<file path="src/rtl/dmem_arbiter_pkg.sv">
// Shared types and constants for the dmem arbiter and related blocks.
package dmem_arbiter_pkg;

    typedef enum logic {
        IDLE   = 1'b0,
        ACCESS = 1'b1
    } state_t;

    localparam logic REQ_CPU = 1'b0;
    localparam logic REQ_DBG = 1'b1;

    localparam int STAT_W = 16;

endpackage

</file>
<file path="src/rtl/dmem_arbiter_rr_pick2.sv">
// Two-way combinational picker: round-robin on conflict, or fixed priority
// to requester 0 when FIXED_PRI is set.
module rr_pick2 #(
    parameter bit FIXED_PRI = 1'b0
) (
    input  logic i_req0,
    input  logic i_req1,
    input  logic i_last_grant,
    output logic o_valid,
    output logic o_winner
);

    // Winner selection; a lone requester always wins.
    always_comb begin
        o_valid  = i_req0 | i_req1;
        o_winner = 1'b0;
        if (i_req0 && i_req1) begin
            o_winner = FIXED_PRI ? 1'b0 : ~i_last_grant;
        end else if (i_req1) begin
            o_winner = 1'b1;
        end
    end

endmodule

</file>
<file path="src/rtl/dmem_arbiter.sv">
// Two-requester dmem arbiter: CPU data port (0) and loader/debug port (1).
// One access in flight; grant in IDLE, memory cycle in ACCESS, read data
// returned one cycle later with an rvalid pulse to the owner.
// Optional: define DMEM_ARBITER_STATS_EN to add saturating grant/conflict
// counters (cnt_gnt0, cnt_gnt1, cnt_conflict).
module dmem_arbiter
    import dmem_arbiter_pkg::*;
#(
    parameter int n         = 16,
    parameter bit FIXED_PRI = 1'b0
) (
    input  logic         clk,
    input  logic         reset,
    input  logic         req0,
    input  logic         req1,
    input  logic         we0,
    input  logic         we1,
    input  logic [n-1:0] adr0,
    input  logic [n-1:0] adr1,
    input  logic [n-1:0] wd0,
    input  logic [n-1:0] wd1,
    output logic         gnt0,
    output logic         gnt1,
    output logic         rvalid0,
    output logic         rvalid1,
    output logic [n-1:0] rdata,
    output logic         mem_we,
    output logic [n-1:0] mem_adr,
    output logic [n-1:0] mem_wd,
    input  logic [n-1:0] mem_rd
`ifdef DMEM_ARBITER_STATS_EN
    ,
    output logic [STAT_W-1:0] cnt_gnt0,
    output logic [STAT_W-1:0] cnt_gnt1,
    output logic [STAT_W-1:0] cnt_conflict
`endif
);

    state_t       r_state;
    state_t       w_state_nxt;
    logic         r_owner;
    logic         r_last;
    logic         r_we;
    logic [n-1:0] r_adr;
    logic [n-1:0] r_wd;
    logic [n-1:0] r_rdata;
    logic         r_rvalid0;
    logic         r_rvalid1;

    logic         w_pick_valid;
    logic         w_pick_winner;
    logic         w_grant;

    rr_pick2 #(
        .FIXED_PRI (FIXED_PRI)
    ) u_pick (
        .i_req0       (req0),
        .i_req1       (req1),
        .i_last_grant (r_last),
        .o_valid      (w_pick_valid),
        .o_winner     (w_pick_winner)
    );

    // State register.
    always_ff @(posedge clk or posedge reset) begin
        if (reset) begin
            r_state <= IDLE;
        end else begin
            r_state <= w_state_nxt;
        end
    end

    // Next state and grant decode; grants only ever issue from IDLE.
    always_comb begin
        w_state_nxt = r_state;
        w_grant     = 1'b0;
        gnt0        = 1'b0;
        gnt1        = 1'b0;
        case (r_state)
            IDLE: begin
                if (w_pick_valid && !reset) begin
                    w_grant     = 1'b1;
                    gnt0        = (w_pick_winner == REQ_CPU);
                    gnt1        = (w_pick_winner == REQ_DBG);
                    w_state_nxt = ACCESS;
                end
            end
            ACCESS: begin
                w_state_nxt = IDLE;
            end
            default: begin
                w_state_nxt = IDLE;
            end
        endcase
    end

    // Capture the winner's command and remember who was granted last.
    always_ff @(posedge clk or posedge reset) begin
        if (reset) begin
            r_owner <= REQ_CPU;
            r_last  <= REQ_DBG;
            r_we    <= 1'b0;
            r_adr   <= '0;
            r_wd    <= '0;
        end else if (w_grant) begin
            r_owner <= w_pick_winner;
            r_last  <= w_pick_winner;
            r_we    <= (w_pick_winner == REQ_DBG) ? we1  : we0;
            r_adr   <= (w_pick_winner == REQ_DBG) ? adr1 : adr0;
            r_wd    <= (w_pick_winner == REQ_DBG) ? wd1  : wd0;
        end
    end

    // Read completion: latch memory data and pulse the owner's rvalid.
    always_ff @(posedge clk or posedge reset) begin
        if (reset) begin
            r_rdata   <= '0;
            r_rvalid0 <= 1'b0;
            r_rvalid1 <= 1'b0;
        end else begin
            r_rvalid0 <= 1'b0;
            r_rvalid1 <= 1'b0;
            if (r_state == ACCESS && !r_we) begin
                r_rdata   <= mem_rd;
                r_rvalid0 <= (r_owner == REQ_CPU);
                r_rvalid1 <= (r_owner == REQ_DBG);
            end
        end
    end

    // mem_we follows the state register, so a reset drops it at once.
    assign mem_we  = (r_state == ACCESS) && r_we;
    assign mem_adr = r_adr;
    assign mem_wd  = r_wd;
    assign rdata   = r_rdata;
    assign rvalid0 = r_rvalid0;
    assign rvalid1 = r_rvalid1;

`ifdef DMEM_ARBITER_STATS_EN
    logic [STAT_W-1:0] r_cnt_gnt0;
    logic [STAT_W-1:0] r_cnt_gnt1;
    logic [STAT_W-1:0] r_cnt_conflict;

    // Saturating usage counters.
    always_ff @(posedge clk or posedge reset) begin
        if (reset) begin
            r_cnt_gnt0     <= '0;
            r_cnt_gnt1     <= '0;
            r_cnt_conflict <= '0;
        end else begin
            if (gnt0 && r_cnt_gnt0 != '1) begin
                r_cnt_gnt0 <= r_cnt_gnt0 + STAT_W'(1);
            end
            if (gnt1 && r_cnt_gnt1 != '1) begin
                r_cnt_gnt1 <= r_cnt_gnt1 + STAT_W'(1);
            end
            if (r_state == IDLE && req0 && req1 && r_cnt_conflict != '1) begin
                r_cnt_conflict <= r_cnt_conflict + STAT_W'(1);
            end
        end
    end

    assign cnt_gnt0     = r_cnt_gnt0;
    assign cnt_gnt1     = r_cnt_gnt1;
    assign cnt_conflict = r_cnt_conflict;
`endif

endmodule

</file>
<file path="config.mk">
export PLATFORM = ihp-sg13g2
export DESIGN_NAME = dmem_arbiter
export DESIGN_NICKNAME = d
export VERILOG_FILES = /design/src/rtl/dmem_arbiter_pkg.sv /design/src/rtl/dmem_arbiter_rr_pick2.sv /design/src/rtl/dmem_arbiter.sv
export SDC_FILE = /design/constraint.sdc
export NUM_CORES = 1
export LEC_CHECK = 0
export BUFFER_PORTS_ARGS = -buffer_cell sg13g2_buf_2
export CAP_MARGIN = 20
export CORE_MARGIN = 24
export CORE_UTILIZATION = 50
export DETAILED_ROUTE_END_ITERATION = 12
export PLACE_DENSITY = 0.87
export SYNTH_ARGS = -nofsm -noshare
export SYNTH_HDL_FRONTEND = slang
export SYNTH_HIERARCHICAL = 1
export SYNTH_SLANG_ARGS = --single-unit
export TNS_END_PERCENT = 1
</file>
<file path="constraint.sdc">
create_clock -name clk -period 3.59 [get_ports clk]
set_input_delay 0.359 -clock clk [delete_from_list [all_inputs] [get_ports clk]]
set_output_delay 0.359 -clock clk [all_outputs]
set_load 0.005 [all_outputs]
</file>
==> qor.yml, run 1 <==
synthesis:
  synth_common_cells: "84 x mux2_1, 54 x dfrbpq_1, 5 x buf_8, 5 x inv_1"
  yosysUniqueCellTypes: 11
  yosys.area.top_type: "dfrbpq_1"
  ys_warn_count: 4
  syn_area_um2: 4470
  synthesis.nets: 248
  syn_avg_cell_area_um2: 27.6
  yosys-top-cells-area: "dfrbpq_1 59%, mux2_1 34%, buf_8 2.6%"
  synth-seq-cells: 54
  post-synth-top-area-fraction: 0.592
  dominantRegCellSynth: "dfrbpq_1"
  synth_most_common_cell: "mux2_1"
  syn_inst: 162
  synth_seq_area_share: 0.592
placed_design:
  portBuffers: 138
  dp_hpwl_um: 8940
  place_congestion: 0.584
timing:
  relSlewSlack: 0.905
  maxSlewViolCount: 0
  fanout_violations: 0
  fin_crit_ps: 1460
  fmax_mhz: 686
  finalHoldViolations: 0
  worst_pin_slew_ps: 239
  fin_skew_ps: 3.25
  finalSetupViolCount: 0
  rsz0062_at_grt: "false"
  setup-tns-final_ps: 0
  period_share: 0.406
routing:
  wl_per_cell_um: 32.4
  metal2_length_um: 4870
  drc_errors: 0
  antenna_left: 0
  routed_wirelength_um: 10400
  vias: 1718
  dr.pass1.iters: 4
  vias_per_cell: 5.35
  drtIter0Drc: 68
  dr_wl_metal3_um: 5490
  wl_metal4_um: 36
finish:
  finalNetCount: 407
  antenna_cells: 0
  syn_to_final_growth_pct: 30.3
  nFillCells: 416
  seqCellArea_um2: 2650
  multi_input_area_um2: 1610
  drive_gt1_frac: 0.461
worst_setup_path:
  reg2reg_from: "r_state$_DFF_PP0_"
  cp_top_family: "buffers and inverters"
  critPathKind: "input port to flip-flop"
  crit_start: "req0"
  crit_path_frequent_cell: "buf_1"
  crit_fanout: 8
  end_kind: "flip-flop"
  critPathBufInv: 5
  slowest_delay_ps: 260
  cp.required_ps: 3710
  path_cells: "buf_2, or2_1, inv_1, nor3_2, buf_1, buf_1, buf_1, mux2_1"
  crit_path_start_kind: "input port"
  crit_path_top_delay_cell: "buf_1"
  arrival_ps: 1570
worst_hold_path:
  min_from: "r_owner$_DFFE_PP0P_"
  hold_class: "flip-flop to flip-flop"
die:
  ios: 139
  rows: 24
  die_w_um: 143
  nWellTaps: 0
  design.die.area_um2: 20300
  core_area_um2: 8580
  die_h_um: 143
  start_util: 0.521
pwr:
  p_leak_nw: 212
  p_seq_frac: 0.660
  power_switching_mw: 0.291
  power_mw: 1.61
  vdd.ir_drop.worst_v: 0.00133
  power.density_nw_per_um2: 276
  p_int_mw: 1.32
  combPwrFrac: 0.208
  p_clk_frac: 0.132
  switching_share: 0.181
clocking:
  cts_made_buffers: 9
  cts.clk_slew.worst_paths_ps: 50
  cts_max_level: 3
  tritoncts: "built"
  cts_sinks: 54
  cts_root_buf: "buf_4"
  clock_path_buffers: 2
  cts_setup_buffers: 0
  cts_resized: 0
  clock_latency_ps: 230
  hold_buffers: 0
global_route:
  grt_pass1_vias: 2052
  grt.total_usage: 0.0690
  antenna_found_initial: 0
  grt_max_degree: 9
  grt_pass1_wl_um: 14900
  overflow: 0
job:
  maxCapViolCount: 0
status:
  status: "finished, final reports clean"
-- sequential cells by signal, indices dropped and copies added, names as in the netlist --
register / cells
mem_adr: 16
mem_wd: 16
r_we: 1
r_owner: 1
r_last: 1
rvalid0: 1
r_state: 1
rvalid1: 1
rdata: 16
-- layer usage --
| layer | share of wire | vias up | GRT usage |
|---|---|---|---|
| Metal3 | 0.53 | 8 | 0.126 |
| Metal2 | 0.47 | 773 | 0.152 |
| Metal5 | 0 | - | 0 |
| Metal1 | - | 937 | - |
| Metal4 | 0.0035 | 0 | 0 |
-- final timing paths --
path	endpoint	slack [ps]	cells after the start
min	rvalid0$_DFF_PP0_	270	1
min reg2reg	rvalid0$_DFF_PP0_	270	1
max reg2reg	mem_adr[12]$_DFFE_PP0P_	2190	5
min in group asynchronous	mem_wd[0]$_DFFE_PP0P_	420	2
max	mem_adr[12]$_DFFE_PP0P_	2130	8
max in group asynchronous	rdata[2]$_DFFE_PP0P_	2480	5
-- power by group through the flow --
stage,clock network [mW],registers [mW],logic (mW)
floorplan,0,1.06,0.164
global placement,0,1.07,0.337
detailed placement,0,1.07,0.343
CTS,0.218,1.06,0.343
global route,0.239,1.07,0.365
finish,0.212,1.06,0.335
-- cell families (layout without fill, tap and decap cells) --
group                  after synthesis  in the layout  share of synthesized area
AOI/OAI and AO/OA                    1              1                    0.00203
buffers and inverters               15            174                     0.0475
DFF                                 54             54                      0.592
muxes                               84             84                      0.341
and+or+nand+nor                      8              8                     0.0179
-- layout make-up --
type / count / share of cell area
sequential: 54 / 0.454
inverter: 5 / 0.00467
clock buffer: 9 / 0.0224
clock inverter: 2 / 0.00187
multi-input combinational: 93 / 0.277
timing repair buffer: 158 / 0.240
-- through the flow --
stage	setup slack, ps	utilization	instance area (um2)	hold slack (ps)	instances
floorplan	2080	-	4470	237	162
global placement	1960	0.662	5680	257	310
CTS	2110	0.679	5820	280	321
finish	2130	0.679	5820	273	321
global route	2050	0.679	5820	290	321
detailed placement	1860	0.662	5680	270	310
-- cells in the final DEF, fill, tap and decap left out --
cell type	n
nor2b_1	2
inv_1	7
buf_2	138
a21oi_1	1
nor3_2	1
buf_1	20
mux2_1	84
buf_4	9
dfrbpq_1	54
or2_1	1
and2_1	4
Note: power is estimated with default switching activity, not from simulation.
==> run 2: changes to the inputs <==
--- a/config.mk
+++ b/config.mk
@@ -5,12 +5,13 @@
 export SDC_FILE = /design/constraint.sdc
 export NUM_CORES = 1
 export LEC_CHECK = 0
+export ABC_AREA = 1
 export BUFFER_PORTS_ARGS = -buffer_cell sg13g2_buf_2
 export CAP_MARGIN = 20
 export CORE_MARGIN = 24
-export CORE_UTILIZATION = 50
+export CORE_UTILIZATION = 49
 export DETAILED_ROUTE_END_ITERATION = 12
-export PLACE_DENSITY = 0.87
+export PLACE_DENSITY = 0.82
 export SYNTH_ARGS = -nofsm -noshare
 export SYNTH_HDL_FRONTEND = slang
 export SYNTH_HIERARCHICAL = 1
==> constraint.sdc (replaced) <==
create_clock -name clk -period 1.5 [get_ports clk]
set_input_delay 0.15 -clock clk [delete_from_list [all_inputs] [get_ports clk]]
set_output_delay 0.15 -clock clk [all_outputs]
set_load 0.005 [all_outputs]
==> run 2 against run 1 <==
- clock skew barely moved
- clock power grew 140%
- setup slack worse by 1900 ps
- sequential share of layout area is 4.7 points lower
- via count is 46% higher
- combinational power increased by 110%
- register-to-register slack got worse by 1800 ps
==> qor.yml, run 2 <==
status:
  status: "finished, final reports clean"
timing:
  finalHoldViolations: 0  # unchanged
  rsz0062_at_grt: "false"
  fin_crit_ps: 1280
  worst_pin_slew_ps: 233  # -6.27 ps
  period_share: 0.856
  setup-tns-final_ps: 0  # unchanged
  relSlewSlack: 0.907  # +0.00250
  fmax_mhz: 779
  finalSetupViolCount: 0  # unchanged
  maxSlewViolCount: 0  # unchanged
  fin_skew_ps: 3.61  # +0.360 ps
  fanout_violations: 0  # unchanged
pwr:
  p_leak_nw: 270  # +27%
  power.density_nw_per_um2: 562  # +100%
  vdd.ir_drop.worst_v: 0.0176  # +1200%
routing:
  dr_wl_metal3_um: 5630  # +2.6%
  vias: 2513  # +46%
  top_layer: "Metal4"
  drc_errors: 0  # unchanged
  routed_wirelength_um: 12000  # +15%
  antenna_left: 0  # unchanged
  dr.pass1.iters: 4  # unchanged
  wl_per_cell_um: 23.6  # -27%
  metal2_length_um: 6230  # +28%
  drtIter0Drc: 78  # +15%
  wl_metal4_um: 106  # +190%
  vias_per_cell: 4.95  # -7.6%
worst_setup_path:
  worstReg2RegEnd: "mem_wd[9]$_DFFE_PP0P_"
  path_cells: "inv_1, a21oi_2, buf_1, nand2_1, inv_1, buf_2"
  cp.required_ps: 1350  # -2360 ps
  critPathKind: "flip-flop to output pin"
  arrival_ps: 1130  # -440 ps
  critPathBufInv: 4  # -1
  crit_path_top_delay_cell: "buf_1"
  cp_top_family: "buffers and inverters"
  slowest_delay_ps: 210  # -50 ps
  crit_path_start_kind: "flip-flop"
  crit_fanout: 8  # unchanged
  crit_path_frequent_cell: "inv_1"
  end_kind: "output pin"
  worstRegToRegCells: 8  # +3
  r2r_setup_slack_ps: 340  # -1850 ps
  reg2reg_from: "r_last$_DFFE_PP1P_"
finish:
  final_cell_area_um2: 6500  # +12%
  finalNetCount: 594  # +46%
  final_cell_mix: "161 x nand2_1, 138 x buf_2, 61 x nand2_2"
  drive_gt1_frac: 0.419  # -0.0418
  antenna_cells: 0  # unchanged
  layout_commonest_cell: "nand2_1"
  syn_to_final_growth_pct: 23.8
placed_design:
  dp_hpwl_um: 10200  # +14%
  place_congestion: 0.581  # -0.50%
  place_area_um2: 6350  # +12%
  portBuffers: 138  # unchanged
clocking:
  cts.clk_slew.worst_paths_ps: 50  # about the same
  cts_resized: 0  # unchanged
  tritoncts: "built"
  cts_sinks: 54  # unchanged
  cts_setup_buffers: 0  # unchanged
  cts_made_buffers: 9  # unchanged
  cts_root_buf: "buf_4"
  cts_max_level: 3  # unchanged
  hold_buffers: 0  # unchanged
  clock_path_buffers: 2  # unchanged
  clock_latency_ps: 230  # about the same
synthesis:
  synthMuxAreaShare: 0  # -0.341
  synthSimpleGateAreaFrac: 0.361  # +0.343
  syn_avg_cell_area_um2: 15.4  # -44%
  post-synth-top-area-fraction: 0.504  # -0.0874
  synthXorXnorAreaFrac: 0  # unchanged
  synthesis.nets: 427  # +72%
  syn_inst: 341  # +110%
  synth-seq-cells: 54  # unchanged
  synth_compound_gate_area_share: 0.0304  # +0.0284
  synth_most_common_cell: "nand2_1"
  yosys.area.top_type: "dfrbpq_1"
  yosys-top-cells-area: "dfrbpq_1 50%, nand2_1 22%, nand2_2 13%"
  synth_seq_area_share: 0.504  # -0.0874
  syn_area_um2: 5250  # +17%
  yosysUniqueCellTypes: 16  # +5
  dominantRegCellSynth: "dfrbpq_1"
  synth_common_cells: "161 x nand2_1, 61 x nand2_2, 54 x dfrbpq_1, 22 x inv_1, 16 x o21ai_1"
  synth_comb_area_leader: "simple AND/OR/NAND/NOR gates"
  ys_warn_count: 4  # unchanged
worst_hold_path:
  hold_end: "rdata[1]$_DFFE_PP0P_"
  hold_depth: 3  # +2
  min_from: "mem_rd[1]"
  hold_class: "input port to flip-flop"
die:
  ios: 139  # unchanged
  design.die.area_um2: 22900  # +13%
  rows: 26  # +8.3%
  start_util: 0.517  # -0.00398
  nWellTaps: 0  # unchanged
  die_w_um: 151  # +6.2%
  die_h_um: 151  # +6.2%
  core_area_um2: 10100  # +18%
global_route:
  grt_pass1_vias: 2717  # +32%
  grt_pass1_wl_um: 18000  # +21%
  antenna_found_initial: 0  # unchanged
  grt_max_degree: 9  # unchanged
  grt.total_usage: 0.0697  # +0.000753
  overflow: 0  # unchanged
job:
  maxCapViolCount: 0  # unchanged
-- run 2: cell types whose count changed after synthesis, moves of 2 or more --
| cell | delta |
|---|---|
| mux2_1 | -84 |
| buf_8 | +3 |
| nand2_2 | +61 |
| buf_2 | +3 |
| inv_4 | +2 |
| inv_1 | +17 |
| o21ai_1 | +16 |
| buf_16 | +3 |
| and2_1 | -4 |
| nand2_1 | +161 |
| nand2b_1 | +2 |
-- run 2: through the flow --
stage / setup WS (ps) / cells / utilization / power [mW] / hold WS [ps]
after floorplan: 196 / 341 / - / 2.83 / 256
after global placement: 386 / 497 / 0.626 / 3.16 / 267
after detailed placement: 364 / 497 / 0.626 / 3.18 / 270
after CTS: 182 / 508 / 0.640 / 3.69 / 82.7
after global routing: 91.2 / 508 / 0.640 / 3.84 / 80.3
final: 217 / 508 / 0.640 / 3.65 / 95.5
-- run 2: area by class of cell --
type	instances	area [um2]
Clock buffer	9	131
Sequential cell	54	2650
Multi-Input combinational cell	245	2050
Fill cell	537	3650
Timing Repair Buffer	174	1510
Inverter	24	142
Clock inverter	2	10.9
-- run 2: worst max-delay path by stage --
| stage | startpoint | to | slack, ps | cells past startpoint |
|---|---|---|---|---|
| after floorplan | reset | mem_adr[0]$_DFFE_PP0P_ | 200 | 1 |
| after global placement | req1 | mem_wd[2]$_DFFE_PP0P_ | 390 | 10 |
| after detailed placement | req1 | mem_wd[9]$_DFFE_PP0P_ | 360 | 9 |
| after CTS | r_last$_DFFE_PP1P_ | gnt1 | 180 | 6 |
| after global routing | r_last$_DFFE_PP1P_ | gnt1 | 90 | 6 |
| final | r_last$_DFFE_PP1P_ | gnt1 | 220 | 6 |
-- run 2: cells by family (layout without fill, tap and decap cells) --
| group | Yosys count | count (layout) |
|---|---|---|
| AOI/OAI and AO/OA | 17 | 17 |
| buffers and inverters | 42 | 209 |
| DFF | 54 | 54 |
| and+or+nand+nor | 228 | 228 |
-- run 2: worst min-delay path, delay by kind of cell --
family                 cells  cell delay [ps]
AOI/OAI and AO/OA          1               50
buffers and inverters      2               90
-- run 2: power breakdown --
| part | total, mW | switching, mW | internal [mW] |
|---|---|---|---|
| Clock | 0.518 | 0.293 | 0.225 |
| Sequential | 2.42 | 0.108 | 2.31 |
| Combinational | 0.714 | 0.352 | 0.361 |
-- run 2: per-layer routing --
layer / GRT usage / vias up
Metal1: - / 1393
Metal3: 0.119 / 17
Metal4: 0 / 0
Metal5: 0 / -
Metal2: 0.165 / 1103
